==> config.mk <==
export PLATFORM = asap7
export DESIGN_NAME = cordic_seq_ctrl
export DESIGN_NICKNAME = d
export VERILOG_FILES = /design/src/rtl/cordic_seq_ctrl.sv
export SDC_FILE = /design/constraint.sdc
export NUM_CORES = 1
export LEC_CHECK = 0
export BUFFER_PORTS_ARGS = -buffer_cell BUFx4_ASAP7_75t_R
export CAP_MARGIN = 0
export CORE_AREA = 1.2 1.2 5.3 5.5
export CORNER = BC
export DETAILED_ROUTE_END_ITERATION = 7
export DIE_AREA = 0 0 6.5 6.7
export HOLD_SLACK_MARGIN = 12.0
export PLACE_DENSITY = 0.44
export REMOVE_ABC_BUFFERS = 1
export SKIP_CTS_REPAIR_TIMING = 1
export SYNTH_ARGS = -nofsm -noshare
export SYNTH_HDL_FRONTEND = slang
export SYNTH_SLANG_ARGS = --single-unit
==> constraint.sdc <==
# times in ps, capacitances in fF
create_clock -name clock -period 164 [get_ports clock]
set_input_delay 16.4 -clock clock [delete_from_list [all_inputs] [get_ports clock]]
set_output_delay 16.4 -clock clock [all_outputs]
set_load 2 [all_outputs]
==> src/rtl/cordic_seq_ctrl.sv <==
// Control FSM sequencing one CORDIC operation: operand accept/load, NITER micro-rotations
// driven through an external iteration counter, then result presentation under valid/ready.
module cordic_seq_ctrl #(
  parameter int unsigned NITER = 16,
  parameter int unsigned CW    = 4
) (
  input  logic          clock,
  input  logic          reset,
  input  logic          in_valid,
  output logic          in_ready,
  input  logic          abort,
  input  logic [CW-1:0] count,
  output logic          cnt_start,
  output logic          cnt_enable,
  output logic          load,
  output logic          iter_en,
  output logic          iter_last,
  output logic          out_valid,
  input  logic          out_ready,
  output logic          busy
);

  typedef enum logic [1:0] {StIdle, StIter, StDone} state_e;

  // NITER == 2**CW truncates cleanly to all-ones.
  localparam logic [CW-1:0] LastCount = CW'(NITER - 1);

  state_e state_q, state_d;

  always_ff @(posedge clock) begin
    if (reset) begin
      state_q <= StIdle;
    end else begin
      state_q <= state_d;
    end
  end

  always_comb begin
    state_d    = state_q;
    in_ready   = 1'b0;
    cnt_start  = 1'b0;
    cnt_enable = 1'b0;
    load       = 1'b0;
    iter_en    = 1'b0;
    iter_last  = 1'b0;
    out_valid  = 1'b0;
    busy       = 1'b0;

    if (reset) begin
      // While reset is held the block looks idle and refuses to start an operation.
      in_ready = 1'b1;
      state_d  = StIdle;
    end else begin
      unique case (state_q)
        StIdle: begin
          in_ready = 1'b1;
          if (in_valid) begin
            load       = 1'b1;
            cnt_start  = 1'b1;
            cnt_enable = 1'b1;
            state_d    = StIter;
          end
        end
        StIter: begin
          busy       = 1'b1;
          cnt_enable = 1'b1;
          iter_last  = (count == LastCount);
          if (abort) begin
            state_d = StIdle;
          end else begin
            iter_en = 1'b1;
            if (iter_last) begin
              state_d = StDone;
            end
          end
        end
        StDone: begin
          busy = 1'b1;
          if (abort) begin
            state_d = StIdle;
          end else begin
            out_valid = 1'b1;
            if (out_ready) begin
              state_d = StIdle;
            end
          end
        end
        default: begin
          state_d = StIdle;
        end
      endcase
    end
  end

endmodule

==> load_flow_metrics.sql, run 1 <==
INSERT INTO impl_metrics (metric_group, metric, value, unit) VALUES
('drt', 'drt-vias-per-instance', '3.74', ''),
('clocking', 'ctsRootBufferMaster', 'BUFx2_ASAP7_75t_R', ''),
('global_routing', 'grt_max_degree', '8', ''),
('outcome', 'run_status', 'completed', ''),
('sta', 'slew_headroom', '0.860', ''),
('sta', 'grt_setup_unrepaired', 'no', ''),
('power', 'power.share.combinational', '0.303', ''),
('synth', 'synth_seq_cells', '2', ''),
('power', 'leakage', '3.02', 'nW'),
('global_routing', 'global_route.overflow_total', '0', ''),
('clocking', 'worstSkewPairLatency', '24', 'ps'),
('synth', 'syn-mean-instance-area', '0.114', 'um2'),
('global_routing', 'grt_util_m3', '0.0313', ''),
('synth', 'syn_area', '2.51', 'um2'),
('sta', 'period_share', '0.960', ''),
('synth', 'yosys.area_share.adder', '0', ''),
('drt', 'firstDrtPassIters', '2', ''),
('sta', 'hold_violations', '0', ''),
('final_layout', 'largest_reg_flops', '2', ''),
('drt', 'detail-route-antenna-nets', '0', ''),
('setup_path', 'critical_path.max_stage_delay', '52', 'ps'),
('drt', 'count_of_vias_placed_by_the_detailed_router', '258', ''),
('sta', 'final.setup_skew', '0.711', 'ps'),
('setup_path', 'required_time_worst_endpoint', '148', 'ps'),
('drt', 'wl_per_cell', '1.06', 'um'),
('global_routing', 'first_pass_grt_wire_length', '122', 'um'),
('final_layout', 'diodes', '0', ''),
('clocking', 'worst_setup_hold_path_clk_slew', '6', 'ps'),
('clocking', 'cts_sinks', '2', ''),
('die', 'die-area', '43.6', 'um2'),
('sta', 'setup_viol_count_final', '0', ''),
('setup_path', 'critical_path.max_fanout', '7', ''),
('final_layout', 'layout.nets', '50', ''),
('worst_hold_path', 'hold_class', 'input pin to register', ''),
('synth', 'synth_compound_gate_area_share', '0.157', ''),
('sta', 'setup_total_negative_slack', '0', 'ps'),
('power', 'switching_power', '0.0000209', 'W'),
('global_routing', 'grt_util_m4', '0.0252', ''),
('drt', 'route.detailed.drc', '0', ''),
('global_routing', 'global_route.usage.m2', '0.0460', ''),
('setup_path', 'crit_end_element', 'output pin', ''),
('clocking', 'clock_path_buffers', '2', ''),
('final_layout', 'synthToLayoutAreaGrowth', '100', '%'),
('synth', 'ys_warn_count', '1', ''),
('sta', 'worst-slew-pin-transition', '44.8', 'ps'),
('synth', 'synth_xor_area_frac', '0.0640', ''),
('drt', 'routed_wirelength', '73', 'um'),
('die', 'io-pin-count', '17', ''),
('place', 'globalplace.congestion', '0.455', ''),
('final_layout', 'drive_gt1_frac', '0.744', ''),
('final_layout', 'fillers', '89', ''),
('synth', 'largest_family_of_logic_cells_by_synthesized_area', 'simple AND/OR/NAND/NOR gates', ''),
('place', 'place.detailed.hpwl', '65.6', 'um'),
('final_layout', 'multiInputGateArea', '1.55', 'um2'),
('die', 'floorplan.die.width', '6.50', 'um'),
('setup_path', 'setup.worst_path.class', 'register to output pin', ''),
('power', 'power.share.switching', '0.261', ''),
('power', 'intPower', '0.0000594', 'W'),
('die', 'std_cell_rows', '15', ''),
('power', 'cellPowerDensity', '16000', 'nW/um2'),
('power', 'vdd.ir_drop.worst', '2.39', 'mV'),
('synth', 'synthCells', '22', ''),
('setup_path', 'critPathArrivalTime', '141', 'ps'),
('sta', 'period_minus_slack', '157', 'ps'),
('drt', 'drtIter0Drc', '3', ''),
('global_routing', 'via_count_of_the_first_global_routing_pass', '276', ''),
('synth', 'ys_types', '15', ''),
('power', 'totalPowerFinal', '0.0000803', 'W'),
('sta', 'clock.fmax', '6.35', 'GHz'),
('final_layout', 'layout.cells.most_common', 'BUFx4_ASAP7_75t_R', ''),
('die', 'starting_density_of_the_core', '0.153', '');
## Yosys cell counts, drive strengths merged
library cell / number / area (um2)
AND2: 1 / 0.0875
AND3: 2 / 0.190
AND4: 4 / 0.452
AO21: 2 / 0.175
BUF: 2 / 0.219
DFFHQN: 2 / 0.583
INV: 3 / 0.160
NOR2: 3 / 0.262
OA21: 1 / 0.102
OA211: 1 / 0.117
XOR2: 1 / 0.160
## area by class of cell
class                           instances  share of cell area
Sequential cell                         2               0.116
Timing Repair Buffer                   16               0.326
Inverter                                3              0.0320
Clock buffer                            3              0.0436
Tap cell                               30               0.174
Multi-Input combinational cell         15               0.308
## per-layer routing
metal / vias up / part of all wire / routed length (um)
M3: 22 / 0.36 / 26
M5: 0 / 0.082 / 6
M4: 9 / 0.18 / 13
M7: - / 0 / 0
M1: 110 / - / -
M2: 117 / 0.37 / 27
M6: 0 / 0 / 0
## stage by stage
stage	hold slack (ps)	setup WS [ps]	std cells	util	area [um2]
global placement	48.4	33.6	66	0.292	4.80
finish	22.5	6.51	69	0.306	5.02
CTS	22.3	6.40	69	0.306	5.02
detailed placement	48.0	33.0	66	0.292	4.80
floorplan	27.7	49.0	20	-	2.29
global route	22.6	2.40	69	0.306	5.02
## path summary, 6_finish.rpt
check / endpoint / slack, ps / depth (start not counted) / startpoint
max reg2reg: state_q[0] / 50 / 3 / state_q[0]
min reg2reg: state_q[0] / 59 / 1 / state_q[0]
min: state_q[0] / 22 / 3 / abort
max: busy / 7 / 3 / state_q[0]
## logic make-up (layout without fill, tap and decap cells)
| kind of cell | Yosys count | in the layout |
|---|---|---|
| simple gates | 10 | 10 |
| buf+inv | 5 | 22 |
| compound gates | 4 | 4 |
| flops | 2 | 2 |
| xor+xnor | 1 | 1 |
## critical path, delay by kind of cell (launching register included)
| family | cells | cell delay [ps] |
|---|---|---|
| and+or+nand+nor | 1 | 14 |
| xor gates and xnor gates | 1 | 32 |
| DFF | 1 | 52 |
| buffers and inverters | 1 | 18 |
## power groups by stage
stage	Clock [W]	Combinational, W	Sequential, W
2_1_floorplan	0	0.0000101	0.0000215
3_3_place_gp	0	0.0000246	0.0000216
3_5_place_dp	0	0.0000245	0.0000216
4_1_cts	0.0000353	0.0000245	0.0000214
5_1_grt	0.0000373	0.0000255	0.0000215
6_report	0.0000346	0.0000243	0.0000214
(Power assumes the default switching activity.)
==> run 2, diff against run 1 <==
- MAX_ROUTING_LAYER: unset -> M5
- PLACE_DENSITY: 0.44 -> unset
- PLACE_DENSITY_LB_ADDON: unset -> 0.25
==> load_flow_metrics.sql, run 2 (synthesized netlist as in run 1, its figures left out) <==
INSERT INTO impl_metrics (metric_group, metric, value, unit) VALUES
('outcome', 'run_status', 'completed', ''),
('clocking', 'tritoncts', 'built', ''),
('power', 'power.share.combinational', '0.304', ''),
('setup_path', 'crit_end_element', 'output pin', ''),
('sta', 'worst_slack', '8.23', 'ps'),
('drt', 'drt-vias-per-instance', '3.74', ''),
('drt', 'route.detailed.drc', '0', ''),
('die', 'die-area', '43.6', 'um2'),
('worst_hold_path', 'hold_class', 'input pin to register', ''),
('sta', 'hold_violations', '0', ''),
('die', 'starting_density_of_the_core', '0.153', ''),
('sta', 'finalMaxSlewViolations', '0', ''),
('sta', 'period_share', '0.950', ''),
('sta', 'grt_setup_unrepaired', 'no', ''),
('setup_path', 'crit_path_start', 'state_q[0]', ''),
('setup_path', 'regToRegStartpoint', 'state_q[0]', ''),
('power', 'vdd.ir_drop.worst', '2.36', 'mV'),
('die', 'floorplan.core_area', '16.4', 'um2'),
('global_routing', 'global_route.overflow_total', '0', ''),
('setup_path', 'critical_path.max_stage_delay', '52', 'ps'),
('drt', 'drtIter0Drc', '1', ''),
('final_layout', 'drive_gt1_frac', '0.744', ''),
('final_layout', 'diodes', '0', ''),
('drt', 'wl_per_cell', '0.971', 'um'),
('setup_path', 'timing.critical_path.cells', 'XOR2x2 -> AND2x2 -> BUFx4', ''),
('place', 'place_area', '4.80', 'um2'),
('sta', 'worst_hold_slack', '23.3', 'ps'),
('global_routing', 'grt_max_degree', '8', ''),
('sta', 'slew_headroom', '0.864', ''),
('final_layout', 'layout.nets', '50', ''),
('clocking', 'cts_max_level', '1', ''),
('die', 'die_height', '6.70', 'um'),
('final_layout', 'fin_area', '5.02', 'um2'),
('final_layout', 'most-common-layout-cells', 'BUFx4_ASAP7_75t_R, NOR2x1_ASAP7_75t_R, AND4x2_ASAP7_75t_R, BUFx2_ASAP7_75t_R', ''),
('place', 'globalplace.congestion', '0.459', ''),
('worst_hold_path', 'hold_path.startpoint', 'abort', ''),
('power', 'sequentialPowerShare', '0.268', ''),
('die', 'std_cell_rows', '15', ''),
('clocking', 'cts_buffers', '3', ''),
('sta', 'setup_total_negative_slack', '0', 'ps'),
('sta', 'setup_viol_count_final', '0', ''),
('final_layout', 'reg.largest.list', 'state_q (2)', ''),
('power', 'switching_power', '0.0000203', 'W'),
('sta', 'clock.fmax', '6.42', 'GHz'),
('final_layout', 'synthToLayoutAreaGrowth', '100', '%'),
('setup_path', 'critical_path.max_fanout', '7', ''),
('power', 'intPower', '0.0000594', 'W'),
('drt', 'count_of_vias_placed_by_the_detailed_router', '258', ''),
('place', 'place.detailed.hpwl', '60.6', 'um'),
('final_layout', 'layout.cells.most_common', 'BUFx4_ASAP7_75t_R', ''),
('global_routing', 'grtUsageTotal', '0.0298', ''),
('final_layout', 'largest-register', 'state_q', ''),
('drt', 'firstDrtPassIters', '3', ''),
('power', 'clkPwrFrac', '0.428', ''),
('clocking', 'worstSkewPairLatency', '24', 'ps'),
('setup_path', 'critPathLaunchType', 'register', ''),
('clocking', 'clock_path_buffers', '2', ''),
('global_routing', 'via_count_of_the_first_global_routing_pass', '305', ''),
('power', 'leakage', '3.02', 'nW'),
('setup_path', 'timing.critical_path.slowest_stage_cell', 'DFFHQNx1_ASAP7_75t_R', ''),
('drt', 'detail-route-antenna-nets', '0', ''),
('clocking', 'ctsRootBufferMaster', 'BUFx2_ASAP7_75t_R', ''),
('place', 'post-place-ws', '33.8', 'ps'),
('setup_path', 'setup.worst_path.class', 'register to output pin', ''),
('power', 'totalPowerFinal', '0.0000797', 'W'),
('clocking', 'cts_sinks', '2', ''),
('sta', 'final.setup_skew', '0.510', 'ps'),
('die', 'floorplan.die.width', '6.50', 'um'),
('run', 'drv.max_cap_violation_count', '0', ''),
('final_layout', 'largest_reg_flops', '2', ''),
('setup_path', 'critPathArrivalTime', '139', 'ps'),
('sta', 'worst-slew-pin-transition', '43.4', 'ps'),
('power', 'power.share.switching', '0.255', ''),
('setup_path', 'required_time_worst_endpoint', '148', 'ps'),
('sta', 'period_minus_slack', '156', 'ps'),
('power', 'cellPowerDensity', '15900', 'nW/um2'),
('clocking', 'worst_setup_hold_path_clk_slew', '5', 'ps'),
('drt', 'routed_wirelength', '67', 'um'),
('global_routing', 'first_pass_grt_wire_length', '112', 'um'),
('place', 'port_buffers', '16', ''),
('setup_path', 'reg2reg_slack', '51', 'ps'),
('die', 'io-pin-count', '17', '');
==> run 2: cell counts in the layout (fill, tap and decap cells not counted) <==
No cell type changed its count.
==> run 2: through the flow <==
stage | util | instances
2_1_floorplan | - | 20
3_3_place_gp | 0.292 | 66
3_5_place_dp | 0.292 | 66
4_1_cts | 0.306 | 69
5_1_grt | 0.306 | 69
6_report | 0.306 | 69
==> run 2: path summary, 6_finish.rpt <==
check	depth (start not counted)	endpoint
hold reg to reg	1	state_q[0]
setup / recovery	3	busy
hold / removal	3	state_q[0]
setup reg to reg	3	state_q[0]
==> run 2: power groups by stage <==
stage               registers [W]   logic, W  clock network, W
CTS                     0.0000213  0.0000245         0.0000351
global route            0.0000214  0.0000253         0.0000381
floorplan               0.0000215  0.0000101                 0
detailed placement      0.0000216  0.0000245                 0
finish                  0.0000213  0.0000242         0.0000341
global placement        0.0000216  0.0000246                 0
==> run 2: critical path: cells and delay by family, from the launching register on <==
kind | cells | cell delay [ps]
xor+xnor | 1 | 32
flops | 1 | 52
buf+inv | 1 | 17
simple gates | 1 | 14
==> run 2: cell type report <==
cell class	count	area [um2]
timing repair buffer	16	1.63
sequential	2	0.583
clock buffer	3	0.219
fill	83	11.4
multi-input combinational	15	1.55
tap	30	0.875
inverter	3	0.160
==> run 2: layer usage <==
metal	vias to the layer above	track usage	wire length (um)
M1	110	-	-
M5	0	0.0319	10
M6	0	-	0
M7	-	-	0
M2	114	0.0323	21
M4	12	0.0136	6
M3	22	0.0389	28
==> run 3, diff against run 2 <==
- CORE_AREA: 1.2 1.2 5.3 5.5 -> 1.5 1.5 5.6 5.8
- CTS_BUF_LIST: unset -> BUFx8_ASAP7_75t_R BUFx16f_ASAP7_75t_R
- DIE_AREA: 0 0 6.5 6.7 -> 0 0 7.1 7.3
- HOLD_SLACK_MARGIN: 12.0 -> unset
==> load_flow_metrics.sql, run 3 (synthesized netlist as in run 1, its figures left out) <==
INSERT INTO impl_metrics (metric_group, metric, value, unit) VALUES
('clocking', 'worst_setup_hold_path_clk_slew', '6', 'ps'),
('clocking', 'worstSkewPairLatency', '30', 'ps'),
('final_layout', 'synthToLayoutAreaGrowth', '113', '%'),
('final_layout', 'largest_reg_flops', '2', ''),
('die', 'die_height', '7.30', 'um'),
('global_routing', 'global_route.overflow_total', '0', ''),
('die', 'starting_density_of_the_core', '0.153', ''),
('drt', 'route.detailed.drc', '0', ''),
('power', 'power.share.combinational', '0.173', ''),
('setup_path', 'critPathLaunchType', 'register', ''),
('worst_hold_path', 'hold_class', 'input pin to register', ''),
('sta', 'worst-slew-pin-transition', '41.0', 'ps'),
('drt', 'm3WireLength', '30', 'um'),
('run', 'drv.max_cap_violation_count', '0', ''),
('power', 'sequentialPowerShare', '0.154', ''),
('final_layout', 'diodes', '0', ''),
('die', 'io-pin-count', '17', ''),
('drt', 'count_of_vias_placed_by_the_detailed_router', '282', ''),
('final_layout', 'layoutNonFillerInstCount', '69', ''),
('place', 'port_buffers', '16', ''),
('sta', 'setup_total_negative_slack', '0', 'ps'),
('sta', 'period_minus_slack', '159', 'ps'),
('clocking', 'tritoncts', 'built', ''),
('drt', 'firstDrtPassIters', '1', ''),
('global_routing', 'first_pass_grt_wire_length', '104', 'um'),
('sta', 'period_share', '0.967', ''),
('power', 'intPower', '0.000118', 'W'),
('clocking', 'ctsRootBufferMaster', 'BUFx8_ASAP7_75t_R', ''),
('power', 'leakage', '3.38', 'nW'),
('clocking', 'cts_max_level', '1', ''),
('drt', 'routed_wirelength', '73', 'um'),
('sta', 'clock.fmax', '6.30', 'GHz'),
('drt', 'drt-vias-per-instance', '4.09', ''),
('drt', 'detail-route-antenna-nets', '0', ''),
('power', 'power.share.switching', '0.160', ''),
('final_layout', 'reg.largest.list', 'state_q (2)', ''),
('place', 'place.detailed.hpwl', '66.4', 'um'),
('final_layout', 'utilization', '0.325', ''),
('setup_path', 'crit_end_element', 'output pin', ''),
('final_layout', 'most-common-layout-cells', 'BUFx4_ASAP7_75t_R, NOR2x1_ASAP7_75t_R, AND4x2_ASAP7_75t_R, BUFx8_ASAP7_75t_R', ''),
('global_routing', 'via_count_of_the_first_global_routing_pass', '272', ''),
('setup_path', 'critical_path.max_fanout', '7', ''),
('sta', 'hold_violations', '0', ''),
('final_layout', 'fillers', '77', ''),
('setup_path', 'critPathArrivalTime', '142', 'ps'),
('clocking', 'cts_sinks', '2', ''),
('drt', 'route.m4.wl', '2', 'um'),
('power', 'vdd.ir_drop.worst', '5.52', 'mV'),
('sta', 'setup_viol_count_final', '0', ''),
('place', 'globalplace.congestion', '0.488', ''),
('setup_path', 'required_time_worst_endpoint', '148', 'ps'),
('place', 'place.detailed.instances', '66', ''),
('final_layout', 'drive_gt1_frac', '0.769', ''),
('sta', 'final.setup_skew', '0.295', 'ps'),
('outcome', 'run_status', 'completed', ''),
('die', 'floorplan.core_area', '16.4', 'um2'),
('power', 'clkPwrFrac', '0.672', ''),
('drt', 'wl_per_cell', '1.06', 'um'),
('global_routing', 'grt_max_degree', '8', ''),
('die', 'floorplan.die.width', '7.10', 'um'),
('drt', 'drtIter0Drc', '0', ''),
('clocking', 'cts_buffers', '3', ''),
('final_layout', 'largest-register', 'state_q', ''),
('sta', 'finalMaxSlewViolations', '0', ''),
('setup_path', 'crit_path_start', 'state_q[1]', ''),
('final_layout', 'layout.nets', '50', ''),
('final_layout', 'register_area', '0.598', 'um2'),
('final_layout', 'multiInputGateArea', '1.55', 'um2'),
('power', 'cellPowerDensity', '26300', 'nW/um2'),
('power', 'switching_power', '0.0000224', 'W'),
('sta', 'grt_setup_unrepaired', 'no', ''),
('die', 'std_cell_rows', '15', ''),
('global_routing', 'grtUsageTotal', '0.0230', ''),
('final_layout', 'layout.cells.most_common', 'BUFx4_ASAP7_75t_R', ''),
('worst_hold_path', 'hold_path.startpoint', 'abort', ''),
('drt', 'drt-m2-wl', '28', 'um'),
('clocking', 'clock_path_buffers', '2', ''),
('sta', 'slew_headroom', '0.872', ''),
('die', 'die-area', '51.8', 'um2'),
('setup_path', 'setup.worst_path.class', 'register to output pin', ''),
('setup_path', 'regToRegStartpoint', 'state_q[1]', '');
## run 3: cell count changes in the layout (fill, tap and decap cells not counted)
cell	change
BUFx8_ASAP7_75t_R	+3
DFFHQNx2_ASAP7_75t_R	+1
BUFx2_ASAP7_75t_R	-3
DFFHQNx1_ASAP7_75t_R	-1
## run 3: power by group through the flow
stage                clock, W  combinational [W]  sequential (W)
CTS                 0.0000952          0.0000246       0.0000213
floorplan                   0          0.0000101       0.0000215
global route        0.0000969          0.0000251       0.0000217
finish              0.0000942          0.0000243       0.0000216
global placement            0          0.0000246       0.0000217
detailed placement          0          0.0000246       0.0000217
## run 3: layer usage
metal | global-route usage | part of all wire | up-vias
M1 | - | - | 111
M2 | 0.0307 | 0.38 | 136
M3 | 0.0290 | 0.41 | 23
M4 | 0.00568 | 0.027 | 12
M5 | 0.0237 | 0.15 | 0
M6 | - | 0 | 0
M7 | - | 0 | -
## run 3: cell type report
class | instances | area share
Timing Repair Buffer | 16 | 0.306
Clock buffer | 3 | 0.0984
Sequential cell | 2 | 0.112
Multi-Input combinational cell | 15 | 0.290
Inverter | 3 | 0.0301
Tap cell | 30 | 0.164
## run 3: worst max-delay path, cell delays in order (launching register included)
cell,delay (ps)
DFFHQNx1_ASAP7_75t_R,51
XOR2x2_ASAP7_75t_R,30
AND2x2_ASAP7_75t_R,14
BUFx4_ASAP7_75t_R,17
## run 3: path summary, 6_finish.rpt
path,to,slack [ps],cells after the start
max reg2reg,state_q[1],52,3
max,busy,5,3
min reg2reg,state_q[0],61,1
min,state_q[0],20,3
## run 3: per-stage QoR
step	power, W	hold WS (ps)	cell area [um2]	setup slack [ps]
global route	0.000144	20.2	5.34	3.37
global placement	0.0000463	49.0	4.80	33.4
finish	0.000140	19.9	5.34	5.34
detailed placement	0.0000462	49.0	4.80	33.1
CTS	0.000141	17.4	5.32	1.11
floorplan	0.0000316	27.7	2.29	49.0
